**src/rtl/product_accumulator.sv**
```systemverilog
// rtl/product_accumulator.sv - saturating sum of N_TERMS multiplier products with valid/ready in and out
// Two-state machine: ACCUM takes one term per handshake, DONE holds the total until the downstream takes it.
module product_accumulator #(
  parameter int ACC_W   = 8,
  parameter int N_TERMS = 4,
  parameter int CNT_W   = 8
) (
  input  logic             clk,
  input  logic             rst,
  input  logic             clear,
  input  logic [3:0]       p_in,
  input  logic             p_valid,
  output logic             p_ready,
  output logic [ACC_W-1:0] sum_out,
  output logic             sum_valid,
  input  logic             sum_ready,
  output logic             sat,
  output logic [CNT_W-1:0] term_count
);

  localparam int SW = ACC_W + 1;

  typedef enum logic {ACCUM, DONE} state_t;

  state_t         state, state_n;
  logic [ACC_W-1:0] acc;
  logic [ACC_W:0]   sum_wide;
  logic             accept, unload, last_term;

  assign sum_out = acc;

  always_comb begin
    state_n   = state;
    p_ready   = (state == ACCUM) && !clear;
    sum_valid = (state == DONE);
    accept    = p_valid && p_ready;
    unload    = sum_valid && sum_ready && !clear;
    last_term = (term_count == CNT_W'(N_TERMS - 1));
    // one extra bit so the carry out of the add flags saturation
    sum_wide  = {1'b0, acc} + SW'(p_in);
    if (clear) begin
      state_n = ACCUM;
    end else if (accept && last_term) begin
      state_n = DONE;
    end else if (unload) begin
      state_n = ACCUM;
    end
  end

  always_ff @(posedge clk or posedge rst) begin
    if (rst) begin
      state <= ACCUM;
    end else begin
      state <= state_n;
    end
  end

  always_ff @(posedge clk or posedge rst) begin
    if (rst) begin
      acc        <= '0;
      sat        <= 1'b0;
      term_count <= '0;
    end else if (clear || unload) begin
      acc        <= '0;
      sat        <= 1'b0;
      term_count <= '0;
    end else if (accept) begin
      acc        <= sum_wide[ACC_W] ? '1 : sum_wide[ACC_W-1:0];
      sat        <= sat | sum_wide[ACC_W];
      term_count <= term_count + CNT_W'(1);
    end
  end

endmodule
```
**config.mk**
```make
export PLATFORM = asap7
export DESIGN_NAME = product_accumulator
export DESIGN_NICKNAME = d
export VERILOG_FILES = /design/src/rtl/product_accumulator.sv
export SDC_FILE = /design/constraint.sdc
export NUM_CORES = 1
export LEC_CHECK = 0
export BUFFER_PORTS_ARGS = -buffer_cell BUFx2_ASAP7_75t_R
export CAP_MARGIN = 25
export CORE_ASPECT_RATIO = 0.7
export CORE_UTILIZATION = 55
export CORNER = BC
export DETAILED_ROUTE_END_ITERATION = 8
export PLACE_DENSITY_LB_ADDON = 0.15
export SLEW_MARGIN = 20
export SYNTH_ARGS = -nofsm -noshare
export SYNTH_HDL_FRONTEND = slang
export SYNTH_SLANG_ARGS = --single-unit
```
**constraint.sdc**
```tcl
# times in ps, capacitances in fF
create_clock -name clk -period 220 [get_ports clk]
set_input_delay 22 -clock clk [delete_from_list [all_inputs] [get_ports clk]]
set_output_delay 22 -clock clk [all_outputs]
set_load 2 [all_outputs]
```
==> impl_metrics.xml, run 1 <==
<?xml version="1.0" encoding="UTF-8"?>
<metrics>
  <group name="clock_network">
    <metric name="cts_buffer_depth" unit="">2</metric>
    <metric name="h-tree-depth" unit="">1</metric>
    <metric name="cts_tree" unit="">done</metric>
    <metric name="root_buffer" unit="">BUFx2_ASAP7_75t_R</metric>
    <metric name="path_clk_slew" unit="ps">22</metric>
    <metric name="tritoncts.num_buffers" unit="">3</metric>
    <metric name="insertion_delay" unit="ps">33</metric>
    <metric name="clock_sinks" unit="">18</metric>
  </group>
  <group name="drt">
    <metric name="routed_wirelength" unit="µm">341</metric>
    <metric name="remaining_drc_errors" unit="">0</metric>
    <metric name="drt-pass1-iter-count" unit="">4</metric>
    <metric name="detail-route-antenna-nets" unit="">0</metric>
    <metric name="drt-wirelength-per-cell" unit="µm">1.593</metric>
    <metric name="via_count" unit="">1386</metric>
    <metric name="drt-vias-per-instance" unit="">6.477</metric>
    <metric name="dr.first_iter.drc_count" unit="">23</metric>
  </group>
  <group name="placement">
    <metric name="routabilityCongestion" unit="">0.4917</metric>
    <metric name="detailedPlacementHpwl" unit="µm">279.4</metric>
    <metric name="portBuffers" unit="">27</metric>
  </group>
  <group name="critical_path">
    <metric name="worst_setup_path_endpoint" unit="">sum_out[5]</metric>
    <metric name="timing_worst_setup_path_type" unit="">reg -&gt; reg</metric>
    <metric name="timing.critical_path.from" unit="">sum_out[0]</metric>
    <metric name="crit-reg2reg-launch" unit="">sum_out[0]</metric>
    <metric name="worst_setup_path_end_kind" unit="">flip-flop</metric>
    <metric name="reg_to_reg_slack_setup" unit="ps">4</metric>
    <metric name="crit_path_max_incr_delay" unit="ps">51</metric>
    <metric name="crit_required" unit="ps">241</metric>
    <metric name="critPathMaxFanout" unit="">4</metric>
    <metric name="timing.reg2reg.worst_path_depth" unit="">8</metric>
    <metric name="cp_common_cell" unit="">AO221x1_ASAP7_75t_R</metric>
    <metric name="crit_path_top_delay_cell" unit="">DFFASRHQNx1_ASAP7_75t_R</metric>
    <metric name="critPathLaunchType" unit="">flip-flop</metric>
    <metric name="crit_path_cell_trace" unit="">INVx2 -&gt; NAND2x2 -&gt; FAx1 -&gt; OR2x2 -&gt; AO221x1 -&gt; AND4x2 -&gt; AO221x1 -&gt; AO211x2</metric>
    <metric name="r2r-end" unit="">sum_out[5]</metric>
    <metric name="timing.critical_path.arrival" unit="ps">236</metric>
  </group>
  <group name="power">
    <metric name="p_leak" unit="nW">11.07</metric>
    <metric name="p_total" unit="mW">0.3054</metric>
    <metric name="vdd_drop_max" unit="µV">3785</metric>
    <metric name="power_density_over_cell_area" unit="nW/µm²">13960</metric>
  </group>
  <group name="floorplan">
    <metric name="die_w" unit="µm">8.724</metric>
    <metric name="core.rowCount" unit="">17</metric>
    <metric name="initial_util" unit="%">56.64</metric>
    <metric name="die_height" unit="µm">6.707</metric>
    <metric name="io_pins" unit="">28</metric>
    <metric name="die-area" unit="µm²">58.51</metric>
    <metric name="core-area" unit="µm²">30.73</metric>
  </group>
  <group name="grt">
    <metric name="grt_start_max_net_pins" unit="">19</metric>
    <metric name="grt_util_all_layers" unit="%">7.628</metric>
    <metric name="grt_pass1_wl" unit="µm">567</metric>
    <metric name="grt_remaining_overflow" unit="">0</metric>
    <metric name="number_of_global_route_vias_before_repair" unit="">1263</metric>
  </group>
  <group name="synthesis">
    <metric name="synth_largest_area_cell" unit="">DFFASRHQNx1_ASAP7_75t_R</metric>
    <metric name="yosys.area.top_type_share" unit="%">39.20</metric>
    <metric name="synthSimpleGateAreaFrac" unit="%">23.70</metric>
    <metric name="combinational_family_with_the_most_area_after_synthesis" unit="">simple AND/OR/NAND/NOR gates</metric>
    <metric name="synth_compound_gate_area_share" unit="%">23.03</metric>
    <metric name="synth_top_cells_by_area" unit="">DFFASRHQNx1_ASAP7_75t_R, INVx1_ASAP7_75t_R, AND2x2_ASAP7_75t_R</metric>
    <metric name="synth_cells" unit="">128</metric>
    <metric name="yosys.area_share.adder" unit="%">1.173</metric>
    <metric name="ys_dominant_reg_cell" unit="">DFFASRHQNx1_ASAP7_75t_R</metric>
    <metric name="yosysSeqAreaShare" unit="%">39.20</metric>
    <metric name="yosys_register_bits" unit="">18</metric>
    <metric name="synth_xor_xnor_area_share" unit="%">3.769</metric>
    <metric name="synth_area_per_cell" unit="µm²">0.1360</metric>
    <metric name="synthesis.area" unit="µm²">17.41</metric>
    <metric name="synth.distinct_cells" unit="">34</metric>
    <metric name="async_flop_share" unit="%">100.0</metric>
    <metric name="yosysWarnings" unit="">1</metric>
  </group>
  <group name="cells_and_area">
    <metric name="area_delta_synth_final" unit="%">25.71</metric>
    <metric name="fillCellCount" unit="">166</metric>
    <metric name="final_util" unit="%">71.20</metric>
    <metric name="n_antenna_cell" unit="">0</metric>
    <metric name="drive_gt1_share" unit="%">41.11</metric>
    <metric name="design.final.nets" unit="">192</metric>
  </group>
  <group name="hold_path">
    <metric name="holdCritPathClass" unit="">in -&gt; reg</metric>
  </group>
  <group name="sta">
    <metric name="rsz0062_at_grt" unit="">yes</metric>
    <metric name="fmax" unit="MHz">4636</metric>
    <metric name="timing.final.crit_share" unit="%">98.04</metric>
    <metric name="max_slew.worst_pin.slew" unit="ps">112.9</metric>
    <metric name="timing.clock.skew" unit="ps">2.701</metric>
    <metric name="final_hold_viol_count" unit="">0</metric>
    <metric name="setup_viol" unit="">0</metric>
    <metric name="finalMaxSlewViolations" unit="">0</metric>
    <metric name="final_min_period" unit="ps">215.7</metric>
    <metric name="slew_headroom" unit="%">64.70</metric>
  </group>
  <group name="outcome">
    <metric name="status" unit="">finished, final reports clean</metric>
  </group>
  <group name="job">
    <metric name="drv.max_cap_violation_count" unit="">0</metric>
  </group>
</metrics>
-- where the power goes --
group / switching (mW) / leakage [nW] / total [mW] / internal (mW)
registers: 0.0110 / 1.85 / 0.103 / 0.0919
logic: 0.0779 / 9.10 / 0.148 / 0.0696
clock network: 0.0363 / 0.130 / 0.0549 / 0.0187
-- layout by cell type (no fill, tap or decap) --
master	synthesis	layout
BUFx2_ASAP7_75t_R	2	30
TIEHIx1_ASAP7_75t_R	1	18
AND5x1_ASAP7_75t_R	2	2
AO32x1_ASAP7_75t_R	1	1
INVx1_ASAP7_75t_R	24	23
AO221x1_ASAP7_75t_R	4	4
OA21x2_ASAP7_75t_R	4	4
AND2x2_ASAP7_75t_R	9	9
OR3x1_ASAP7_75t_R	7	7
AO211x2_ASAP7_75t_R	2	2
OAI21x1_ASAP7_75t_R	6	6
AND3x2_ASAP7_75t_R	1	1
OR3x2_ASAP7_75t_R	2	2
NOR2x1_ASAP7_75t_R	2	2
NAND2x2_ASAP7_75t_R	0	2
OA211x2_ASAP7_75t_R	4	4
INVx4_ASAP7_75t_R	1	1
INVx2_ASAP7_75t_R	2	3
AOI211x1_ASAP7_75t_R	2	2
AND3x1_ASAP7_75t_R	6	6
OA31x2_ASAP7_75t_R	1	1
OR5x1_ASAP7_75t_R	1	1
OR2x2_ASAP7_75t_R	1	1
AO222x2_ASAP7_75t_R	1	1
XNOR2x2_ASAP7_75t_R	3	3
DFFASRHQNx1_ASAP7_75t_R	18	18
OR4x1_ASAP7_75t_R	1	1
AO21x1_ASAP7_75t_R	4	4
NOR3x1_ASAP7_75t_R	1	1
AND4x1_ASAP7_75t_R	4	3
FAx1_ASAP7_75t_R	1	1
NAND2x1_ASAP7_75t_R	7	5
BUFx3_ASAP7_75t_R	0	8
XNOR2x1_ASAP7_75t_R	1	1
OA222x2_ASAP7_75t_R	1	1
AND4x2_ASAP7_75t_R	0	1
-- Yosys cell counts (3+ instances only) --
| library cell | instances |
|---|---|
| AO21x1_ASAP7_75t_R | 4 |
| INVx1_ASAP7_75t_R | 24 |
| AND3x1_ASAP7_75t_R | 6 |
| OR3x1_ASAP7_75t_R | 7 |
| AND2x2_ASAP7_75t_R | 9 |
| AND4x1_ASAP7_75t_R | 4 |
| XNOR2x2_ASAP7_75t_R | 3 |
| OA211x2_ASAP7_75t_R | 4 |
| OAI21x1_ASAP7_75t_R | 6 |
| NAND2x1_ASAP7_75t_R | 7 |
| AO221x1_ASAP7_75t_R | 4 |
| DFFASRHQNx1_ASAP7_75t_R | 18 |
| OA21x2_ASAP7_75t_R | 4 |
-- stage by stage --
| step | std cells | TNS [ps] | setup WS, ps | cell area [µm²] | hold slack [ps] |
|---|---|---|---|---|---|
| finish | 214 | 0 | 4.314 | 21.88 | 3.914 |
| global route | 214 | -1.522 | -1.522 | 21.88 | 3.358 |
| CTS | 212 | 0 | 1.582 | 21.58 | 2.627 |
| detailed placement | 209 | 0 | 5.585 | 21.36 | 40.42 |
| global placement | 209 | 0 | 9.750 | 21.36 | 40.72 |
| floorplan | 145 | 0 | 3.840 | 18.17 | 26.95 |
-- cells by family (layout without fill, tap and decap cells) --
group | Yosys count | count (layout)
AOI/OAI and AO/OA | 30 | 30
other | 1 | 18
buffers and inverters | 30 | 65
xor gates and xnor gates | 4 | 4
and+or+nand+nor | 44 | 44
adders and majority gates | 1 | 1
DFF | 18 | 18
-- sequential cells by signal (all words and copies together), names as in the netlist --
signal and cells:
sat 1, sum_out 8, sum_valid 1, term_count 8
-- routing by layer --
| metal | up-vias | track usage (%) | wire length, µm |
|---|---|---|---|
| M7 | - | 0 | 0 |
| M2 | 743 | 17.50 | 133 |
| M3 | 93 | 14.27 | 154 |
| M5 | 0 | 2.747 | 18 |
| M1 | 526 | - | - |
| M4 | 24 | 3.011 | 35 |
| M6 | 0 | 0 | 0 |
-- layout make-up --
class | instances | area (µm²) | area share [%]
multi-input combinational | 79 | 9.127 | 41.71
sequential | 18 | 6.823 | 31.18
timing repair buffer | 35 | 2.668 | 12.19
inverter | 27 | 1.268 | 5.796
tap | 34 | 0.9914 | 4.530
tie | 18 | 0.7873 | 3.598
clock buffer | 3 | 0.2187 | 0.9993
-- worst min path at each step --
| stage | start | end | slack (ps) | depth (start not counted) |
|---|---|---|---|---|
| final | sum_ready | sum_valid | 4 | 3 |
| after global routing | sum_ready | sum_valid | 3 | 3 |
| after CTS | sum_ready | sum_valid | 3 | 3 |
| after detailed placement | sum_ready | sum_valid | 40 | 3 |
| after global placement | sum_ready | sum_valid | 41 | 3 |
| after floorplan | sum_ready | sum_valid | 27 | 2 |
-- critical path, delay by kind of cell (launching register included) --
family,cells,cell delay (ps)
and+or+nand+nor,3,61
adders and majority gates,1,24
DFF,1,51
AOI/OAI and AO/OA,3,54
buffers and inverters,1,13
-- timing repair --
| action | CTS | global route |
|---|---|---|
| endpoints found under the setup margin | 0 | 3 |
| gates resized for setup | 0 | 3 |
| hold buffers | 0 | 0 |
| setup buffers | 0 | 2 |
Power figures use the tool's default switching activity.
==> run 2, diff against run 1 <==
--- a/config.mk
+++ b/config.mk
@@ -5,10 +5,10 @@
 export SDC_FILE = /design/constraint.sdc
 export NUM_CORES = 1
 export LEC_CHECK = 0
+export ABC_AREA = 1
 export BUFFER_PORTS_ARGS = -buffer_cell BUFx2_ASAP7_75t_R
-export CAP_MARGIN = 25
 export CORE_ASPECT_RATIO = 0.7
-export CORE_UTILIZATION = 55
+export CORE_UTILIZATION = 36
 export CORNER = BC
 export DETAILED_ROUTE_END_ITERATION = 8
 export PLACE_DENSITY_LB_ADDON = 0.15
==> run 2 against run 1 <==
Effect of this change: critical path depth rose by 1; flip-flop and latch count did not move; die area rose by 46%; clock power barely moved; sequential power fell by 13%; core utilization fell by 26 points; final cell count rose by 11%; combinational power fell by 42%; register-to-register slack improved by 12 ps; wire length fell by 0.88%; non-clock buffer count fell by 7; synthesized area rose by 7.7%.
==> impl_metrics.xml, run 2 <==
<?xml version="1.0" encoding="UTF-8"?>
<metrics>
  <group name="clock_network">
    <metric name="cts_setup_buffers" unit="">0</metric>
    <metric name="cts_tree" unit="">done</metric>
    <metric name="insertion_delay" unit="ps">33</metric>
    <metric name="h-tree-depth" unit="">1</metric>
    <metric name="post_cts.resized_instances" unit="">0</metric>
    <metric name="postCtsHoldBufs" unit="">0</metric>
    <metric name="root_buffer" unit="">BUFx2_ASAP7_75t_R</metric>
    <metric name="tritoncts.num_buffers" unit="">3</metric>
    <metric name="path_clk_slew" unit="ps">21</metric>
    <metric name="clock_sinks" unit="">18</metric>
    <metric name="cts_buffer_depth" unit="">2</metric>
  </group>
  <group name="placement">
    <metric name="pre_cts_slack" unit="ps">18.01</metric>
    <metric name="detailedPlacementHpwl" unit="µm">278.9</metric>
    <metric name="place_area" unit="µm²">22.74</metric>
    <metric name="post-place-cells" unit="">234</metric>
    <metric name="portBuffers" unit="">27</metric>
    <metric name="routabilityCongestion" unit="">0.5180</metric>
  </group>
  <group name="sta">
    <metric name="timing.final.crit_share" unit="%">92.52</metric>
    <metric name="post_route_worst_hold_slack" unit="ps">13.75</metric>
    <metric name="setup_total_negative_slack" unit="ps">0</metric>
    <metric name="fmax" unit="MHz">4913</metric>
    <metric name="rsz0062_at_grt" unit="">no</metric>
    <metric name="slew_headroom" unit="%">64.85</metric>
    <metric name="final_min_period" unit="ps">203.5</metric>
    <metric name="finalMaxSlewViolations" unit="">0</metric>
    <metric name="final_hold_viol_count" unit="">0</metric>
    <metric name="worst_slack" unit="ps">16.46</metric>
    <metric name="max_slew.worst_pin.slew" unit="ps">112.5</metric>
    <metric name="timing.clock.skew" unit="ps">2.486</metric>
    <metric name="setup_viol" unit="">0</metric>
  </group>
  <group name="power">
    <metric name="clock_power_share" unit="%">23.8</metric>
    <metric name="power.share.combinational" unit="%">37.4</metric>
    <metric name="power_density_over_cell_area" unit="nW/µm²">10050</metric>
    <metric name="power.switching" unit="mW">0.09599</metric>
    <metric name="p_total" unit="mW">0.2307</metric>
    <metric name="power.sequential.fraction" unit="%">38.8</metric>
    <metric name="vdd_drop_max" unit="µV">3436</metric>
    <metric name="p_leak" unit="nW">11.18</metric>
    <metric name="swShare" unit="%">41.60</metric>
    <metric name="cellInternalPower" unit="mW">0.1347</metric>
  </group>
  <group name="critical_path">
    <metric name="crit-reg2reg-launch" unit="">sum_out[0]</metric>
    <metric name="cp_common_cell" unit="">NAND2x1_ASAP7_75t_R</metric>
    <metric name="critPathLaunchType" unit="">flip-flop</metric>
    <metric name="cpLargestDelayFamily" unit="">simple AND/OR/NAND/NOR gates</metric>
    <metric name="crit_path_cell_trace" unit="">INVx2 -&gt; NAND2x1 -&gt; FAx1 -&gt; INVx1 -&gt; NOR2x1 -&gt; OAI21x1 -&gt; NOR3x1 -&gt; NAND2x1 -&gt; NAND2x1</metric>
    <metric name="timing.reg2reg.worst_path_depth" unit="">9</metric>
    <metric name="critPathMaxFanout" unit="">5</metric>
    <metric name="worst-path-buf-inv" unit="">2</metric>
    <metric name="reg_to_reg_slack_setup" unit="ps">16</metric>
    <metric name="r2r-end" unit="">sum_out[3]</metric>
    <metric name="worst_setup_path_end_kind" unit="">flip-flop</metric>
    <metric name="timing.critical_path.arrival" unit="ps">223</metric>
    <metric name="crit_required" unit="ps">240</metric>
    <metric name="timing_worst_setup_path_type" unit="">reg -&gt; reg</metric>
    <metric name="crit_path_max_incr_delay" unit="ps">50</metric>
    <metric name="crit_path_top_delay_cell" unit="">DFFASRHQNx1_ASAP7_75t_R</metric>
  </group>
  <group name="synthesis">
    <metric name="synth_cells" unit="">146</metric>
    <metric name="synth_top_cells_by_area" unit="">DFFASRHQNx1_ASAP7_75t_R, NAND2x1_ASAP7_75t_R, NOR2x1_ASAP7_75t_R</metric>
    <metric name="yosys_register_bits" unit="">18</metric>
    <metric name="async_flop_share" unit="%">100.0</metric>
    <metric name="yosys.area.top_type_share" unit="%">36.39</metric>
    <metric name="yosysSeqAreaShare" unit="%">36.39</metric>
    <metric name="synth_area_per_cell" unit="µm²">0.1284</metric>
    <metric name="yosysWarnings" unit="">1</metric>
    <metric name="synth.top_cells.by_count" unit="">NAND2x1_ASAP7_75t_R, INVx1_ASAP7_75t_R, NOR2x1_ASAP7_75t_R, DFFASRHQNx1_ASAP7_75t_R, OAI21x1_ASAP7_75t_R</metric>
    <metric name="yosysMostFrequentCell" unit="">NAND2x1_ASAP7_75t_R</metric>
    <metric name="synth.distinct_cells" unit="">29</metric>
    <metric name="synthesis.area" unit="µm²">18.75</metric>
    <metric name="synth_largest_area_cell" unit="">DFFASRHQNx1_ASAP7_75t_R</metric>
    <metric name="ys_dominant_reg_cell" unit="">DFFASRHQNx1_ASAP7_75t_R</metric>
  </group>
  <group name="job">
    <metric name="drv.max_cap_violation_count" unit="">0</metric>
  </group>
  <group name="floorplan">
    <metric name="io_pins" unit="">28</metric>
    <metric name="core-area" unit="µm²">51.00</metric>
    <metric name="die-area" unit="µm²">85.40</metric>
    <metric name="initial_util" unit="%">36.76</metric>
    <metric name="die_height" unit="µm">8.038</metric>
    <metric name="core.rowCount" unit="">22</metric>
    <metric name="die_w" unit="µm">10.63</metric>
  </group>
  <group name="drt">
    <metric name="via_count" unit="">1320</metric>
    <metric name="detailroute.wirelength.m3" unit="µm">141</metric>
    <metric name="remaining_drc_errors" unit="">0</metric>
    <metric name="wl_m2" unit="µm">152</metric>
    <metric name="dr.first_iter.drc_count" unit="">8</metric>
    <metric name="drt-vias-per-instance" unit="">5.570</metric>
    <metric name="routed.top_layer" unit="">M5</metric>
    <metric name="drt-pass1-iter-count" unit="">2</metric>
    <metric name="drt-wirelength-per-cell" unit="µm">1.426</metric>
    <metric name="detail-route-antenna-nets" unit="">0</metric>
    <metric name="routed_wirelength" unit="µm">338</metric>
    <metric name="m4RoutedLength" unit="µm">34</metric>
  </group>
  <group name="cells_and_area">
    <metric name="most-common-layout-cells" unit="">BUFx2_ASAP7_75t_R, NAND2x1_ASAP7_75t_R, INVx1_ASAP7_75t_R, NOR2x1_ASAP7_75t_R</metric>
    <metric name="layout.cells.most_common" unit="">BUFx2_ASAP7_75t_R</metric>
    <metric name="fin_cells" unit="">237</metric>
    <metric name="design.final.nets" unit="">205</metric>
    <metric name="final_util" unit="%">45.03</metric>
    <metric name="drive_gt1_share" unit="%">26.94</metric>
    <metric name="area_delta_synth_final" unit="%">22.47</metric>
    <metric name="final_cell_area" unit="µm²">22.96</metric>
    <metric name="n_antenna_cell" unit="">0</metric>
  </group>
  <group name="outcome">
    <metric name="status" unit="">finished, final reports clean</metric>
  </group>
  <group name="grt">
    <metric name="grt_util_all_layers" unit="%">5.110</metric>
    <metric name="grt_pass1_wl" unit="µm">563</metric>
    <metric name="number_of_global_route_vias_before_repair" unit="">1240</metric>
    <metric name="grt_remaining_overflow" unit="">0</metric>
    <metric name="grt_start_max_net_pins" unit="">19</metric>
  </group>
  <group name="hold_path">
    <metric name="holdCritPathClass" unit="">in -&gt; async</metric>
  </group>
</metrics>
==> run 2: area by class of cell <==
class                      count  area (µm²)
timing repair buffer          28       2.056
tap                           44       1.283
fill                         283       28.04
sequential                    18       6.823
inverter                      29       1.414
clock buffer                   3      0.2187
tie                           18      0.7873
multi-input combinational     97       10.38
==> run 2: worst reg2reg max path: cells and delay by family (launching register included) <==
family | cells | stage delay [ps]
AOI/OAI and AO/OA | 1 | 14
buffers and inverters | 2 | 27
adders and majority gates | 1 | 18
and+or+nand+nor | 5 | 82
DFF | 1 | 50
==> run 2: cell families after synthesis <==
logic type	synth area share, %
AOI/OAI and AO/OA	17.11
xor gates and xnor gates	4.277
adders and majority gates	1.089
buffers and inverters	8.009
DFF	36.39
other	0.2333
and+or+nand+nor	32.89
==> run 2: routing by layer <==
metal	vias up	global-route usage (%)
M1	522	-
M2	723	12.36
M3	59	9.061
M4	16	2.729
M5	0	1.033
M6	0	0
M7	-	0
==> run 2: worst max-delay path by stage <==
stage,from,end,cells after the start
after floorplan,sum_out[0],sum_out[3],9
after global placement,sum_out[0],sum_out[4],9
after detailed placement,sum_out[0],sum_out[4],9
after CTS,sum_out[0],sum_out[4],9
after global routing,sum_out[0],sum_out[4],9
final,sum_out[0],sum_out[3],9
==> run 2: power groups by stage <==
stage	clock [mW]	combinational [mW]	sequential, mW
finish	0.0549	0.0863	0.0896
CTS	0.0573	0.0870	0.0896
floorplan	0	0.0696	0.0913
global placement	0	0.0865	0.0921
global route	0.0604	0.0908	0.0901
detailed placement	0	0.0869	0.0921
==> run 3, diff against run 2 <==
--- a/config.mk
+++ b/config.mk
@@ -8,7 +8,7 @@
 export ABC_AREA = 1
 export BUFFER_PORTS_ARGS = -buffer_cell BUFx2_ASAP7_75t_R
 export CORE_ASPECT_RATIO = 0.7
-export CORE_UTILIZATION = 36
+export CORE_UTILIZATION = 50
 export CORNER = BC
 export DETAILED_ROUTE_END_ITERATION = 8
 export PLACE_DENSITY_LB_ADDON = 0.15
==> run 3 against run 2 <==
Effect of this change: worst hold slack improved by 0.38 ps; via count rose by 0.15%; critical path depth unchanged; combinational power barely moved; sequential power barely moved; register-to-register slack barely moved.
==> impl_metrics.xml, run 3 (synthesized netlist as in run 2, its figures left out) <==
<?xml version="1.0" encoding="UTF-8"?>
<metrics>
  <group name="sta">
    <metric name="max_slew.worst_pin.slew" unit="ps">117.1</metric>
    <metric name="finalMaxSlewViolations" unit="">0</metric>
    <metric name="final_min_period" unit="ps">204.4</metric>
    <metric name="final_hold_viol_count" unit="">0</metric>
    <metric name="setup_viol" unit="">0</metric>
    <metric name="slew_headroom" unit="%">63.41</metric>
    <metric name="timing.final.crit_share" unit="%">92.93</metric>
    <metric name="setup_total_negative_slack" unit="ps">0</metric>
    <metric name="post_route_worst_hold_slack" unit="ps">14.13</metric>
    <metric name="fmax" unit="MHz">4891</metric>
    <metric name="worst_slack" unit="ps">15.55</metric>
    <metric name="rsz0062_at_grt" unit="">no</metric>
    <metric name="timing.clock.skew" unit="ps">2.339</metric>
  </group>
  <group name="grt">
    <metric name="grt_start_max_net_pins" unit="">19</metric>
    <metric name="grt_util_all_layers" unit="%">6.800</metric>
    <metric name="number_of_global_route_vias_before_repair" unit="">1322</metric>
    <metric name="grt_pass1_wl" unit="µm">579</metric>
    <metric name="grt_remaining_overflow" unit="">0</metric>
  </group>
  <group name="power">
    <metric name="power.switching" unit="mW">0.09633</metric>
    <metric name="power.share.combinational" unit="%">37.5</metric>
    <metric name="power_density_over_cell_area" unit="nW/µm²">10170</metric>
    <metric name="clock_power_share" unit="%">23.7</metric>
    <metric name="vdd_drop_max" unit="µV">2323</metric>
    <metric name="cellInternalPower" unit="mW">0.1348</metric>
    <metric name="p_leak" unit="nW">11.18</metric>
    <metric name="swShare" unit="%">41.69</metric>
    <metric name="p_total" unit="mW">0.2311</metric>
    <metric name="power.sequential.fraction" unit="%">38.8</metric>
  </group>
  <group name="drt">
    <metric name="via_count" unit="">1322</metric>
    <metric name="remaining_drc_errors" unit="">0</metric>
    <metric name="m4RoutedLength" unit="µm">30</metric>
    <metric name="drt-wirelength-per-cell" unit="µm">1.441</metric>
    <metric name="detail-route-antenna-nets" unit="">0</metric>
    <metric name="dr.first_iter.drc_count" unit="">2</metric>
    <metric name="drt-vias-per-instance" unit="">5.773</metric>
    <metric name="routed.top_layer" unit="">M5</metric>
    <metric name="drt-pass1-iter-count" unit="">2</metric>
    <metric name="wl_m2" unit="µm">146</metric>
    <metric name="routed_wirelength" unit="µm">330</metric>
    <metric name="detailroute.wirelength.m3" unit="µm">142</metric>
  </group>
  <group name="floorplan">
    <metric name="io_pins" unit="">28</metric>
    <metric name="die-area" unit="µm²">66.38</metric>
    <metric name="die_height" unit="µm">7.123</metric>
    <metric name="initial_util" unit="%">52.92</metric>
    <metric name="die_w" unit="µm">9.319</metric>
    <metric name="core-area" unit="µm²">35.43</metric>
    <metric name="core.rowCount" unit="">18</metric>
  </group>
  <group name="critical_path">
    <metric name="r2r-end" unit="">sum_out[3]</metric>
    <metric name="reg_to_reg_slack_setup" unit="ps">16</metric>
    <metric name="cp_common_cell" unit="">NAND2x1_ASAP7_75t_R</metric>
    <metric name="worst_setup_path_end_kind" unit="">flip-flop</metric>
    <metric name="crit_required" unit="ps">240</metric>
    <metric name="crit_path_max_incr_delay" unit="ps">50</metric>
    <metric name="timing_worst_setup_path_type" unit="">reg -&gt; reg</metric>
    <metric name="timing.critical_path.arrival" unit="ps">224</metric>
    <metric name="timing.reg2reg.worst_path_depth" unit="">9</metric>
    <metric name="cpLargestDelayFamily" unit="">simple AND/OR/NAND/NOR gates</metric>
    <metric name="crit_path_top_delay_cell" unit="">DFFASRHQNx1_ASAP7_75t_R</metric>
    <metric name="critPathMaxFanout" unit="">5</metric>
    <metric name="worst-path-buf-inv" unit="">2</metric>
    <metric name="critPathLaunchType" unit="">flip-flop</metric>
    <metric name="crit_path_cell_trace" unit="">INVx2 -&gt; NAND2x1 -&gt; FAx1 -&gt; INVx1 -&gt; NOR2x1 -&gt; OAI21x1 -&gt; NOR3x1 -&gt; NAND2x1 -&gt; NAND2x1</metric>
    <metric name="crit-reg2reg-launch" unit="">sum_out[0]</metric>
  </group>
  <group name="clock_network">
    <metric name="path_clk_slew" unit="ps">21</metric>
    <metric name="tritoncts.num_buffers" unit="">3</metric>
    <metric name="clock_sinks" unit="">18</metric>
    <metric name="postCtsHoldBufs" unit="">0</metric>
    <metric name="post_cts.resized_instances" unit="">0</metric>
    <metric name="insertion_delay" unit="ps">32</metric>
    <metric name="root_buffer" unit="">BUFx2_ASAP7_75t_R</metric>
    <metric name="cts_tree" unit="">done</metric>
    <metric name="h-tree-depth" unit="">1</metric>
    <metric name="cts_setup_buffers" unit="">0</metric>
    <metric name="cts_buffer_depth" unit="">2</metric>
  </group>
  <group name="placement">
    <metric name="post-place-cells" unit="">226</metric>
    <metric name="routabilityCongestion" unit="">0.5083</metric>
    <metric name="pre_cts_slack" unit="ps">18.90</metric>
    <metric name="detailedPlacementHpwl" unit="µm">274.3</metric>
    <metric name="portBuffers" unit="">27</metric>
  </group>
  <group name="cells_and_area">
    <metric name="drive_gt1_share" unit="%">26.94</metric>
    <metric name="area_delta_synth_final" unit="%">21.23</metric>
    <metric name="fin_cells" unit="">229</metric>
    <metric name="fillCellCount" unit="">211</metric>
    <metric name="most-common-layout-cells" unit="">BUFx2_ASAP7_75t_R, NAND2x1_ASAP7_75t_R, INVx1_ASAP7_75t_R, NOR2x1_ASAP7_75t_R</metric>
    <metric name="layout.cells.most_common" unit="">BUFx2_ASAP7_75t_R</metric>
    <metric name="n_antenna_cell" unit="">0</metric>
    <metric name="design.final.nets" unit="">205</metric>
  </group>
  <group name="job">
    <metric name="drv.max_cap_violation_count" unit="">0</metric>
  </group>
  <group name="hold_path">
    <metric name="holdCritPathClass" unit="">in -&gt; async</metric>
  </group>
  <group name="outcome">
    <metric name="status" unit="">finished, final reports clean</metric>
  </group>
</metrics>
==> run 3: cell counts in the layout (fill, tap and decap cells not counted) <==
No cell type changed its count.
==> run 3: how the worst max path moves through the flow <==
stage,end,startpoint,cells after the start
floorplan,sum_out[3],sum_out[0],9
global placement,sum_out[3],sum_out[0],9
detailed placement,sum_out[3],sum_out[0],9
CTS,sum_out[3],sum_out[0],9
global route,sum_out[3],sum_out[0],9
finish,sum_out[3],sum_out[0],9
==> run 3: power by group through the flow <==
stage,sequential (mW),combinational (mW),clock [mW]
after global routing,0.0902,0.0909,0.0596
after CTS,0.0895,0.0867,0.0564
after detailed placement,0.0921,0.0865,0
after global placement,0.0920,0.0858,0
final,0.0896,0.0866,0.0548
after floorplan,0.0913,0.0696,0
==> run 3: cell type report <==
cell class,instances,area (µm²),share of cell area (%)
clock buffers,3,0.2187,0.9622
well taps,36,1.050,4.618
flip-flops and latches,18,6.823,30.02
tie cells,18,0.7873,3.464
inverters,29,1.414,6.222
repair buffers,28,2.056,9.044
multi-input cells,97,10.38,45.67
==> run 3: per-stage QoR <==
stage	utilization, %	cell area, µm²
global placement	63.54	22.51
detailed placement	63.54	22.51
CTS	64.16	22.73
global route	64.16	22.73
floorplan	-	19.49
finish	64.16	22.73
==> run 3: routing by layer <==
metal | track usage, % | vias up
M2 | 16.87 | 711
M1 | - | 522
M6 | 0 | 0
M3 | 12.06 | 75
M7 | 0 | -
M5 | 1.796 | 0
M4 | 2.716 | 14
